==> config.mk <==
export PLATFORM = ihp-sg13g2
export DESIGN_NAME = muldiv_unit
export DESIGN_NICKNAME = d
export VERILOG_FILES = /design/src/rtl/muldiv_unit.sv
export SDC_FILE = /design/constraint.sdc
export NUM_CORES = 1
export LEC_CHECK = 0
export BUFFER_PORTS_ARGS = -buffer_cell sg13g2_buf_2
export CAP_MARGIN = 0
export CORE_MARGIN = 20
export CORE_UTILIZATION = 25
export CTS_CLUSTER_SIZE = 4
export DETAILED_ROUTE_END_ITERATION = 10
export REMOVE_ABC_BUFFERS = 1
export SYNTH_ARGS = -nofsm -noshare
export SYNTH_HDL_FRONTEND = slang
export SYNTH_SLANG_ARGS = --single-unit
==> constraint.sdc <==
create_clock -name clk -period 3.2 [get_ports clk]
set_input_delay 0.16 -clock clk [delete_from_list [all_inputs] [get_ports clk]]
set_output_delay 0.16 -clock clk [all_outputs]
set_load 0.02 [all_outputs]
==> src/rtl/muldiv_unit.sv <==
// Iterative multiply/divide unit holding the architectural HI/LO registers.
// Shift-add multiply and restoring divide: WIDTH iterations, then one fixup cycle.
module muldiv_unit #(
  parameter int WIDTH = 32
) (
  input  logic             clk,
  input  logic             reset,
  input  logic             startE,
  input  logic [2:0]       opE,
  input  logic [WIDTH-1:0] srcaE,
  input  logic [WIDTH-1:0] srcbE,
  input  logic             rdhiloE,
  input  logic             abort,
  output logic [WIDTH-1:0] hi,
  output logic [WIDTH-1:0] lo,
  output logic             busy,
  output logic             stall,
  output logic             done,
  output logic             divzero
);
  localparam int CW = $clog2(WIDTH + 1);
  localparam logic [CW-1:0] LAST_ITER = CW'(WIDTH - 1);

  localparam logic [2:0] OP_MULT  = 3'b000;
  localparam logic [2:0] OP_MULTU = 3'b001;
  localparam logic [2:0] OP_DIV   = 3'b010;
  localparam logic [2:0] OP_DIVU  = 3'b011;
  localparam logic [2:0] OP_MTHI  = 3'b100;
  localparam logic [2:0] OP_MTLO  = 3'b101;

  typedef enum logic [1:0] {IDLE, MUL, DIV, FIX} state_t;

  state_t             state_q, state_d;
  logic [CW-1:0]      cnt_q, cnt_d;
  logic [2*WIDTH-1:0] acc_q, acc_d;
  logic [WIDTH-1:0]   opnd_q, opnd_d;
  logic               sign_a_q, sign_a_d;
  logic               sign_b_q, sign_b_d;
  logic               is_div_q, is_div_d;
  logic               divzero_q, divzero_d;
  logic               done_q, done_d;
  logic [WIDTH-1:0]   hi_q, hi_d;
  logic [WIDTH-1:0]   lo_q, lo_d;

  logic               op_mul, op_div, op_signed, b_zero;
  logic [WIDTH-1:0]   abs_a, abs_b;
  logic [WIDTH:0]     mul_sum;
  logic [WIDTH:0]     div_shift;
  logic               div_ge;
  logic [WIDTH-1:0]   div_sub;
  logic [2*WIDTH-1:0] prod_fix;
  logic [WIDTH-1:0]   quot_fix, rem_fix;

  assign op_mul    = (opE == OP_MULT) | (opE == OP_MULTU);
  assign op_div    = (opE == OP_DIV)  | (opE == OP_DIVU);
  assign op_signed = (opE == OP_MULT) | (opE == OP_DIV);
  assign b_zero    = (srcbE == '0);
  assign abs_a     = (op_signed & srcaE[WIDTH-1]) ? -srcaE : srcaE;
  assign abs_b     = (op_signed & srcbE[WIDTH-1]) ? -srcbE : srcbE;

  // Multiply: acc = {partial product, remaining multiplier bits}.
  assign mul_sum   = {1'b0, acc_q[2*WIDTH-1:WIDTH]} + {1'b0, opnd_q};

  // Divide: acc = {remainder, dividend bits being shifted out / quotient shifted in}.
  // A trial subtraction that would borrow leaves the shifted remainder untouched.
  assign div_shift = acc_q[2*WIDTH-1:WIDTH-1];
  assign div_ge    = div_shift >= {1'b0, opnd_q};
  assign div_sub   = div_shift[WIDTH-1:0] - opnd_q;

  assign prod_fix  = (sign_a_q ^ sign_b_q) ? -acc_q : acc_q;
  assign quot_fix  = (sign_a_q ^ sign_b_q) ? -acc_q[WIDTH-1:0] : acc_q[WIDTH-1:0];
  assign rem_fix   = sign_a_q ? -acc_q[2*WIDTH-1:WIDTH] : acc_q[2*WIDTH-1:WIDTH];

  always_comb begin
    state_d   = state_q;
    cnt_d     = cnt_q;
    acc_d     = acc_q;
    opnd_d    = opnd_q;
    sign_a_d  = sign_a_q;
    sign_b_d  = sign_b_q;
    is_div_d  = is_div_q;
    divzero_d = divzero_q;
    done_d    = 1'b0;
    hi_d      = hi_q;
    lo_d      = lo_q;

    case (state_q)
      IDLE: begin
        if (startE) begin
          divzero_d = op_div & b_zero;
          sign_a_d  = op_signed & srcaE[WIDTH-1];
          sign_b_d  = op_signed & srcbE[WIDTH-1];
          cnt_d     = '0;
          if (op_mul) begin
            state_d  = MUL;
            is_div_d = 1'b0;
            acc_d    = {{WIDTH{1'b0}}, abs_b};
            opnd_d   = abs_a;
          end else if (op_div) begin
            is_div_d = 1'b1;
            opnd_d   = abs_b;
            if (b_zero) begin
              // Raw dividend is kept so the fixup can return it unmodified in HI.
              state_d = FIX;
              acc_d   = {{WIDTH{1'b0}}, srcaE};
            end else begin
              state_d = DIV;
              acc_d   = {{WIDTH{1'b0}}, abs_a};
            end
          end else if (opE == OP_MTHI) begin
            hi_d = srcaE;
          end else if (opE == OP_MTLO) begin
            lo_d = srcaE;
          end
        end
      end
      MUL: begin
        acc_d = acc_q[0] ? {mul_sum, acc_q[WIDTH-1:1]} : {1'b0, acc_q[2*WIDTH-1:1]};
        cnt_d = cnt_q + CW'(1);
        if (cnt_q == LAST_ITER) state_d = FIX;
      end
      DIV: begin
        acc_d = div_ge ? {div_sub, acc_q[WIDTH-2:0], 1'b1}
                       : {div_shift[WIDTH-1:0], acc_q[WIDTH-2:0], 1'b0};
        cnt_d = cnt_q + CW'(1);
        if (cnt_q == LAST_ITER) state_d = FIX;
      end
      FIX: begin
        state_d = IDLE;
        done_d  = 1'b1;
        if (is_div_q) begin
          if (divzero_q) begin
            hi_d = acc_q[WIDTH-1:0];
            lo_d = '1;
          end else begin
            hi_d = rem_fix;
            lo_d = quot_fix;
          end
        end else begin
          {hi_d, lo_d} = prod_fix;
        end
      end
      default: state_d = IDLE;
    endcase

    // Abort wins over a same-cycle writeback; HI/LO keep their old values.
    if (abort && (state_q != IDLE)) begin
      state_d = IDLE;
      done_d  = 1'b0;
      hi_d    = hi_q;
      lo_d    = lo_q;
    end
  end

  always_ff @(posedge clk) begin
    if (reset) begin
      state_q   <= IDLE;
      cnt_q     <= '0;
      acc_q     <= '0;
      opnd_q    <= '0;
      sign_a_q  <= 1'b0;
      sign_b_q  <= 1'b0;
      is_div_q  <= 1'b0;
      divzero_q <= 1'b0;
      done_q    <= 1'b0;
      hi_q      <= '0;
      lo_q      <= '0;
    end else begin
      state_q   <= state_d;
      cnt_q     <= cnt_d;
      acc_q     <= acc_d;
      opnd_q    <= opnd_d;
      sign_a_q  <= sign_a_d;
      sign_b_q  <= sign_b_d;
      is_div_q  <= is_div_d;
      divzero_q <= divzero_d;
      done_q    <= done_d;
      hi_q      <= hi_d;
      lo_q      <= lo_d;
    end
  end

  assign hi      = hi_q;
  assign lo      = lo_q;
  assign busy    = (state_q != IDLE);
  assign stall   = busy & (startE | rdhiloE);
  assign done    = done_q;
  assign divzero = divzero_q;

endmodule

# Word-level counts from Yosys, hierarchy flattened
# Cells that the tools add are included.
# word_totals
regBits,173
in_bits,72
out_inout_bits,68
# classes
n_addsub,8
order_cmp,1
eq_ne,17
mux,40
n_bitwise,10
n_reduce_logical,18
# op_table
op,n
32-bit 2-to-1 mux,20
64-bit 2-to-1 mux,6
64-bit case mux with 3 select lines,1
32-bit negator,4
32-bit case mux with 2 select lines,2
64-bit negator,1
32-bit by 32-bit adder with 33-bit output,1
33-bit by 32-bit >= comparator with 1-bit output,1
32-bit zero test,1
32-bit subtractor,1
"2-bit inequality test, second input constant",6
6-bit case mux with 2 select lines,1
3-bit AND reduction,3
2-bit 2-to-1 mux,4
2-bit nonzero test,4
7-bit AND reduction,1
"6-bit by 1-bit adder with 6-bit output, second input constant",1
"3-bit by 2-bit == test with 1-bit output, second input constant",2
"3-bit == test, second input constant",2
"6-bit by 5-bit == test with 1-bit output, second input constant",1
6-bit 2-to-1 mux,1
2-bit case mux with 3 select lines,1
6-bit AND reduction,1
1-bit AND,4
15 further kinds,24

# Logic depth before layout (Yosys ltp)
# Gate-level depths: netlist of run 1.
# logic_depth
ltp_word,9
depth_mapped,22

# Worst setup path before layout of run 1
# Ideal clock, no wire load.
# synth_timing
kind,reg2reg
start,register opnd_q[1]
end,register acc_q[60]
setup_ns,0.126
t_arrival_ns,2.404
slack_ns,0.670
stages_incl_launch_ff,21
n_path_buf,5
cell_sequence,dfrbpq_1 > buf_16 > nand2b_2 > a221oi_1 > o21ai_1 > buf_4 > a221oi_1 > and4_1 > a21o_2 > buf_8 > a221oi_1 > buf_4 > a21o_1 > o21ai_1 > buf_2 > nand3_1 > a21oi_1 > xnor2_1 > mux2_1 > a221oi_1 > a21oi_1
# synth_between
elab_chain_cells,3
# synth_rtl
item,line,rtl
"start, declared",36,"logic [WIDTH-1:0] opnd_q, opnd_d;"
"start signal, assigned",172,opnd_q <= opnd_d;
32-bit subtractor (tied with other cells),68,assign div_sub = div_shift[WIDTH-1:0] - opnd_q;
"64-bit 2-to-1 mux, on equally long branches","123, 118",
64-bit case mux with 3 select lines (*),87,case (state_q)
"end signal, assigned",159,acc_q <= '0;
"end signal, assigned",171,acc_q <= acc_d;
"end, declared",35,"logic [2*WIDTH-1:0] acc_q, acc_d;"
# Mark *: on every way between the ends. The rest lies on a longest branch, timed or not.
# A chain may end at the register's enable or synchronous reset.

# Worst setup path after layout of run 1
# Ends and elaborated chain as after synthesis.

==> results of run 1 <==
cell families (layout without fill, tap and decap cells):
family	count (synthesis)	in the layout	share of synthesized area
buf+inv	452	568	0.1167
compound gates	710	710	0.2288
simple gates	952	952	0.2600
flops	173	173	0.2688
other cells	1	173	0.0002302
xor+xnor	260	260	0.1197
mux	10	10	0.005754
cells in the mapped netlist:
library cell	instances	area share
and4_1	6	0.0028
nor2b_2	2	0.00081
nand2b_1	61	0.018
nand3b_1	17	0.0068
xnor2_1	213	0.098
and3_1	5	0.0020
xor2_1	47	0.022
or2_1	32	0.0092
or4_1	6	0.0028
inv_2	4	0.00092
tiehi	1	0.00023
a21o_1	35	0.014
a21oi_1	262	0.075
and2_1	44	0.013
o21ai_1	233	0.067
a221oi_1	84	0.039
inv_1	109	0.019
buf_16	5	0.0072
nor3_2	12	0.0062
a21oi_2	4	0.0018
nand2_2	1	0.00035
nor4_1	21	0.0073
nand2b_2	1	0.00046
a22oi_1	91	0.031
nand3_1	60	0.017
mux2_1	10	0.0058
nor4_2	12	0.0083
nor2_2	11	0.0038
buf_1	259	0.060
or3_1	10	0.0040
nand2_1	259	0.060
nand4_1	21	0.0073
buf_8	10	0.0075
nor2_1	275	0.063
nor3_1	64	0.018
dfrbpq_1	173	0.27
nor2b_1	32	0.0092
buf_2	42	0.012
buf_4	23	0.011
a21o_2	1	0.00046
stage by stage:
stage | power (mW) | util
floorplan | 5.238 | -
global placement | 6.142 | 0.2632
detailed placement | 6.161 | 0.2632
CTS | 9.335 | 0.2815
global route | 9.808 | 0.2819
finish | 9.400 | 0.2819
flip-flops by register name, summed over array words and instances (netlist names):
signal,flops
sign_b_q,1
acc_q,64
divzero,1
done,1
opnd_q,32
sign_a_q,1
cnt_q,6
lo,32
hi,32
state_q,2
is_div_q,1
critical path, delay by kind of cell (launching register included):
family                    cells  cell delay [ns]
muxes                         1             0.18
xor gates and xnor gates      1             0.11
AOI/OAI and AO/OA            10             1.75
DFF                           1             0.25
and+or+nand+nor               3             0.54
worst min path at each step:
| stage | start | to | slack (ns) |
|---|---|---|---|
| after global routing | reset | acc_q[6]$_SDFFE_PP0P_ | 0.05 |
| after floorplan | reset | acc_q[18]$_SDFFE_PP0P_ | 0.21 |
| after global placement | hi[14]$_SDFFE_PP0P_ | hi[14]$_SDFFE_PP0P_ | 0.28 |
| after CTS | reset | acc_q[6]$_SDFFE_PP0P_ | 0.05 |
| after detailed placement | hi[14]$_SDFFE_PP0P_ | hi[14]$_SDFFE_PP0P_ | 0.29 |
| final | reset | acc_q[6]$_SDFFE_PP0P_ | 0.09 |
where the power goes:
group / internal, mW / switching, mW / total [mW]
sequential: 3.16 / 0.152 / 3.31
combinational: 1.08 / 1.84 / 2.92
clock: 2.23 / 0.930 / 3.17
layer usage:
| layer | up-vias | routed length [µm] | GRT usage |
|---|---|---|---|
| Metal1 | 9122 | - | - |
| Metal2 | 8611 | 42950 | 0.1734 |
| Metal3 | 758 | 43130 | 0.1279 |
| Metal4 | 25 | 5960 | 0.004584 |
| Metal5 | - | 135 | 0 |
cells in the final DEF, fill, tap and decap left out, types with 2 or more instances in the layout:
master	count
nor2_1	275
a21oi_1	262
nand2_1	259
buf_1	243
o21ai_1	233
xnor2_1	213
dfrbpq_1	173
tiehi	173
buf_2	149
inv_1	122
a22oi_1	91
a221oi_1	84
nor3_1	64
nand2b_1	61
nand3_1	60
buf_16	49
xor2_1	47
and2_1	44
a21o_1	35
nor2b_1	32
or2_1	32
nand4_1	21
nor4_1	21
nand3b_1	17
nor3_2	12
nor4_2	12
nor2_2	11
or3_1	10
mux2_1	10
and4_1	6
or4_1	6
and3_1	5
inv_2	4
a21oi_2	4
nor2b_2	2
cell type report:
| class | count | share of cell area |
|---|---|---|
| Clock inverter | 13 | 0.002013 |
| Sequential cell | 173 | 0.2411 |
| Tie cell | 173 | 0.03571 |
| Timing Repair Buffer | 393 | 0.08928 |
| Clock buffer | 49 | 0.06322 |
| Multi-Input combinational cell | 1932 | 0.5510 |
| Inverter | 113 | 0.01770 |
repair_timing:
item / CTS / global route
setup buffers: 0 / 4
hold buffers: 0 / 0
setup endpoints to repair: 0 / 19
==> qor.txt, run 1 <==
synthesized area: 31,530 µm²
crit path to: acc_q[60]$_SDFFE_PP0P_
final hold vios: 0
post_cts resized: 0
Slew @ Worst Pin: 0.5891 ns
final hold slack: 0.08962 ns
Skew-Pair Late Insertion Delay: 0.31 ns
initial antenna violation count: 0
FF-to-FF Start: opnd_q[1]$_SDFFE_PP0P_
Power Density: 267.4 nW/µm²
Critical Path RT: 3.36 ns
final setup violation count: 0
Vias/cell: 6.506
Routed WL: 92,170 µm
sequential cell area fraction in the yosys report: 0.2688
register area: 8475 µm²
Syn Inst Count: 2,558
antenna cells: 0
Detailed Routing Iterations Pass 1: 5
Syn Area/Cell: 12.33 µm²
gr ovfl total: 0
Clock Path Buffers: 3
Static Leak: 5713 nW
Tap Cells: 0
post-route setup TNS: 0 ns
placed cell count: 2,780
Syn-to-layout area delta: 11.49%
GPL Wtd Cong: 0.5395
relative slew slack: 0.7651
Initial Utilization: 0.2529
DP Worst Slack: 0.1811 ns
CTS tree: done
Yosys cell types: 40
Worst Skew: 0.01516 ns
critical path endpoint category: flop
die area: 156,100 µm²
Post-DP Area: 32,820 µm²
CTS Sinks: 173
critical path type: reg2reg
vias in the first global route: 17,940
minimum clock period: 2.966 ns
first-pass GRT wire length: 133,900 µm
die height: 395.2 µm
RSZ-0062 raised after global routing: false
via count: 18,520
Routed WL per cell: 32.39 µm
setup ws final: 0.2344 ns
CP startpoint: opnd_q[1]$_SDFFE_PP0P_
DR DRC count: 0
Routed Antenna Nets: 0
clk root buf: buf_16
DP HPWL: 76,720 µm
die width: 395.2 µm
largest net degree at the start of global routing: 17
Worst Path Arrival: 3.13 ns
I/O Buffers: 139
fin. max-slew vios: 0
area occupied by multi-input gates: 19,370 µm²
Max Clk Rate: 337.2 MHz
FF+latch count, synth: 173
final period utilization: 0.9267
maxcap violations: 0
Max IR drop VDD: 7.954 mV
Clock transition at path regs: 0.02 ns
Final #Nets: 2,907
reg-to-reg endpoint: acc_q[60]$_SDFFE_PP0P_
Hold Path Cell Cnt: 2
Max H-tree Level: 5
Inserted Clock Buffers: 49
synth warn: 1
Overall Global Routing Usage: 0.07535
Finished Cell Area: 35,160 µm²
Startpoint Class: flop
Fill cells: 8,666
failing checks: max-fanout violations
R2R setup slack: 0.23 ns
core area: 124,700 µm²
Max stage delay cell, worst path: a221oi_1
Worst path max stage delay: 0.26 ns
critical path fanouts, max: 7
outcome: finished with violations
share of layout cells above drive strength 1: 0.08679
row cnt: 93
path depth of the worst reg2reg path: 15
# IOs: 140
Worst Hold Class: in2reg
Final Non-Filler Cells: 2,846
pins over their fanout limit: 1
CP cell instances: nand2b_2 -> a221oi_1 -> o21ai_1 -> a221oi_1 -> and4_1 -> a21o_2 -> o21ai_1 -> a21o_1 -> o21ai_1 -> nand3_1 -> a21oi_1 -> xnor2_1 -> mux2_1 -> a221oi_1 -> a21oi_1
initial DRC count: 1,445
No activity file was read; power rests on OpenSTA's default activity.
==> inputs of run 2 (changes only) <==
Settings changed: SETUP_SLACK_MARGIN set to 0.3.
==> qor.txt, run 2 (synthesized netlist as in run 1, its figures left out) <==
Detailed Routing Iterations Pass 1: 5
Tap Cells: 0
Max IR drop VDD: 8.482 mV
Initial Utilization: 0.2529
outcome: finished with violations
initial antenna violation count: 0
Final #Nets: 2,928
Static Leak: 5700 nW
die width: 395.2 µm
initial DRC count: 1,459
core area: 124,700 µm²
Routed WL per cell: 32.26 µm
fin. max-slew vios: 0
maxcap violations: 0
minimum clock period: 2.721 ns
DR DRC count: 0
Vias/cell: 6.493
vias in the first global route: 17,960
pins over their fanout limit: 1
Clock Path Buffers: 3
clk root buf: buf_16
largest register by flop count: acc_q
path depth of the worst reg2reg path: 18
first-pass GRT wire length: 134,000 µm
CP cell instances: nand2b_2 -> a221oi_1 -> buf_2 -> nor3_2 -> a221oi_1 -> and4_1 -> a21o_2 -> a221oi_1 -> buf_2 -> a21o_1 -> o21ai_1 -> buf_2 -> a21oi_1 -> a21oi_1 -> xnor2_1 -> mux2_1 -> a221oi_1 -> a21oi_1
antenna cells: 0
row cnt: 93
Fill cells: 8,666
most frequent cells in the layout: 275 x nor2_1, 260 x a21oi_1, 259 x nand2_1, 258 x buf_1, 233 x o21ai_1
area occupied by multi-input gates: 19,410 µm²
Overall Global Routing Usage: 0.07541
Slew @ Worst Pin: 0.6002 ns
CTS Sinks: 173
Max H-tree Level: 5
die area: 156,100 µm²
RSZ-0062 raised after global routing: false
register area: 8482 µm²
Routed WL: 92,490 µm
Largest register FFs: 64
Metal3 WL post-DR: 43,180 µm
Syn-to-layout area delta: 12.16%
most frequent cell on the critical path: a221oi_1
Worst Skew: 0.01557 ns
failing checks: max-fanout violations
critical path endpoint category: flop
Worst Hold Class: in2reg
die height: 395.2 µm
share of layout cells above drive strength 1: 0.09173
Worst Path Arrival: 2.89 ns
final setup violation count: 0
Routed Antenna Nets: 0
Max stage delay cell, worst path: a221oi_1
final hold vios: 0
Highest Signal Layer: Metal5
most common cell after layout, fill and taps aside: nor2_1
I/O Buffers: 139
post-route setup TNS: 0 ns
Worst path max stage delay: 0.23 ns
via count: 18,610
CTS tree: done
Skew-Pair Late Insertion Delay: 0.31 ns
critical path fanouts, max: 7
# IOs: 140
Power Density: 268.3 nW/µm²
final period utilization: 0.8504
Max Clk Rate: 367.5 MHz
R2R setup slack: 0.48 ns
DP HPWL: 76,720 µm
Hold Path Cell Cnt: 3
post-layout util: 0.2836
largest net degree at the start of global routing: 17
Critical Path RT: 3.36 ns
Clock transition at path regs: 0.02 ns
Metal2 Wirelength: 43,130 µm
critical path type: reg2reg
Inserted Clock Buffers: 49
relative slew slack: 0.7606
gr ovfl total: 0
Metal4 WL: 6064 µm
GPL Wtd Cong: 0.5395
Startpoint Class: flop
==> run 2: power by group <==
group          internal [mW]  switching [mW]
Clock                   2.23           0.928
Combinational           1.14            1.87
Sequential              3.16           0.152
==> run 2: critical path: cells and delay by family, from the launching register on <==
kind                   cells  cell delay [ns]
AO/OA/AOI/OAI             10             1.30
AND/OR/NAND/NOR            3             0.39
buffers and inverters      3             0.38
flip-flops                 1             0.22
multiplexers               1             0.18
XOR/XNOR                   1             0.11
==> run 2: path summary, 6_finish.rpt <==
check / startpoint / end
max: opnd_q[1]$_SDFFE_PP0P_ / acc_q[60]$_SDFFE_PP0P_
min: srcbE[31] / opnd_q[31]$_SDFFE_PP0P_
max reg2reg: opnd_q[1]$_SDFFE_PP0P_ / acc_q[60]$_SDFFE_PP0P_
min reg2reg: hi[14]$_SDFFE_PP0P_ / hi[14]$_SDFFE_PP0P_
==> run 2: what timing repair did <==
action                                  CTS  global route
hold buffers                              0             0
setup buffers                             5            20
resized for setup                         0            13
pin swaps                                 6            19
endpoints found under the setup margin   29            47
==> run 2: final cells by class <==
class | count | area share
clock buffer | 49 | 0.06284
tie | 173 | 0.03550
clock inverter | 13 | 0.002001
timing repair buffer | 414 | 0.09352
inverter | 113 | 0.01760
multi-input combinational | 1932 | 0.5487
sequential | 173 | 0.2398
==> run 2: metal layers <==
layer   global-route usage  vias up
Metal4            0.004584       10
Metal3              0.1279      787
Metal5                   0        -
Metal1                   -     9161
Metal2              0.1737     8656
==> run 2: metrics by stage <==
stage          setup WS (ns)  std cells  hold slack [ns]  total power [mW]  cell area (µm²)
2_1_floorplan       0.006045       2391           0.2127             5.238            29730
3_3_place_gp          0.2073       2780           0.2833             6.142            32820
3_5_place_dp          0.1811       2780           0.2878             6.161            32820
4_1_cts               0.3343       2847          0.04653             9.349            35160
5_1_grt               0.2950       2867          0.04910             9.900            35370
6_report              0.4788       2867          0.08990             9.490            35370
==> inputs of run 3 (changes only) <==
Settings changed: CORE_ASPECT_RATIO set to 1.1, RECOVER_POWER set to 100, REMOVE_ABC_BUFFERS 1 to not set.
==> qor.txt, run 3 (synthesized netlist as in run 1, its figures left out) <==
fin. max-slew vios: 0
register area: 8475 µm²
Fill cells: 8,659
row cnt: 97
relative slew slack: 0.7729
share of layout cells above drive strength 1: 0.05856
maxcap violations: 0
Largest register FFs: 64
Routed Antenna Nets: 0
Power Density: 269.4 nW/µm²
Static Leak: 5669 nW
vias in the first global route: 18,210
Critical Path RT: 3.39 ns
Post-CTS Hold Buffers: 0
largest net degree at the start of global routing: 17
Routed WL: 98,520 µm
Max IR drop VDD: 6.600 mV
Overall Global Routing Usage: 0.08027
Worst Hold Class: in2reg
Vias/cell: 6.790
final setup violation count: 0
Clock Path Buffers: 3
largest register by flop count: acc_q
via count: 19,480
Initial Utilization: 0.2541
CTS tree: done
Detailed Routing Iterations Pass 1: 5
Startpoint Class: flop
Finished Cell Area: 35,150 µm²
clk root buf: buf_16
failing checks: max-fanout violations
Skew-Pair Late Insertion Delay: 0.31 ns
Metal4 WL: 9548 µm
most common cell after layout, fill and taps aside: buf_1
final hold vios: 0
final period utilization: 0.9310
post-layout util: 0.2833
Metal2 Wirelength: 45,810 µm
Inserted Clock Buffers: 49
Routed WL per cell: 34.34 µm
Worst Path Arrival: 3.17 ns
area occupied by multi-input gates: 19,310 µm²
GPL Wtd Cong: 0.5962
Tap Cells: 0
initial DRC count: 1,794
die area: 156,200 µm²
pins over their fanout limit: 1
DR DRC count: 0
die height: 412.5 µm
Post-DP Area: 32,930 µm²
outcome: finished with violations
die width: 378.6 µm
critical path fanouts, max: 6
antenna cells: 0
Max Clk Rate: 335.7 MHz
Max H-tree Level: 5
first-pass GRT wire length: 142,200 µm
critical path type: reg2reg
post-route setup TNS: 0 ns
Clock transition at path regs: 0.02 ns
minimum clock period: 2.979 ns
gr ovfl total: 0
I/O Buffers: 139
critical path endpoint category: flop
CTS Sinks: 173
initial antenna violation count: 0
most frequent cells in the layout: 334 x buf_1, 280 x nor2_1, 264 x a21oi_1, 259 x nand2_1, 233 x o21ai_1
Final #Nets: 2,930
Slew @ Worst Pin: 0.5695 ns
# IOs: 140
DP HPWL: 81,580 µm
Metal3 WL post-DR: 42,980 µm
Syn-to-layout area delta: 11.48%
Worst Skew: 0.01656 ns
RSZ-0062 raised after global routing: true
core area: 124,100 µm²
==> run 3: per-layer routing <==
metal,GRT usage,vias up,part of all wire
Metal5,0,-,0.0019
Metal4,0.007195,42,0.097
Metal3,0.1258,1070,0.44
Metal2,0.1953,9183,0.46
Metal1,-,9186,-
==> run 3: final cells by class <==
class                           instances  share of cell area
Clock inverter                         13            0.002013
Timing Repair Buffer                  416             0.09084
Tie cell                              173             0.03572
Clock buffer                           49             0.06323
Sequential cell                       173              0.2411
Multi-Input combinational cell       1932              0.5494
Inverter                              113             0.01770
==> run 3: final timing paths <==
| kind | from | to | slack (ns) | cells past startpoint |
|---|---|---|---|---|
| hold / removal | srcbE[31] | opnd_q[31]$_SDFFE_PP0P_ | 0.13 | 3 |
| hold reg to reg | hi[14]$_SDFFE_PP0P_ | hi[14]$_SDFFE_PP0P_ | 0.30 | 2 |
| setup / recovery | acc_q[3]$_SDFFE_PP0P_ | hi[10]$_SDFFE_PP0P_ | 0.22 | 16 |
| setup reg to reg | acc_q[3]$_SDFFE_PP0P_ | hi[10]$_SDFFE_PP0P_ | 0.22 | 16 |
==> run 3: what timing repair did <==
item / CTS / global route
pin swaps: 2 / 13
gates resized for setup: 1 / 4
endpoints found under the setup margin: 16 / 38
endpoints found under the hold margin: 0 / 0
setup buffers: 2 / 13
==> run 3: stage by stage <==
stage / power (mW) / hold WS (ns) / setup slack [ns] / std cells
2_1_floorplan: 5.795 / 0.2778 / 0.6701 / 2730
3_3_place_gp: 6.225 / 0.2849 / 0.2939 / 2792
3_5_place_dp: 6.226 / 0.2879 / 0.2115 / 2792
4_1_cts: 9.395 / 0.02931 / 0.3275 / 2856
5_1_grt: 9.864 / 0.03530 / 0.1431 / 2869
6_report: 9.472 / 0.1285 / 0.2207 / 2869
==> run 3: where the power goes <==
| part | internal [mW] | switching, mW |
|---|---|---|
| Combinational | 1.10 | 1.91 |
| Sequential | 3.16 | 0.162 |
| Clock | 2.23 | 0.912 |
| Total | 6.48 | 2.98 |
==> run 3: critical path, cell delays in order, from the launching register on <==
cell	delay, ns
dfrbpq_1	0.24
nor4_2	0.18
and4_1	0.26
nand4_1	0.18
nor4_1	0.32
nand4_1	0.24
nor4_2	0.24
nand2_1	0.14
nor2_2	0.16
buf_1	0.19
a221oi_1	0.12
nand2_1	0.07
a221oi_1	0.08
nor3_1	0.19
buf_1	0.14
a21oi_1	0.05
nor2_1	0.05
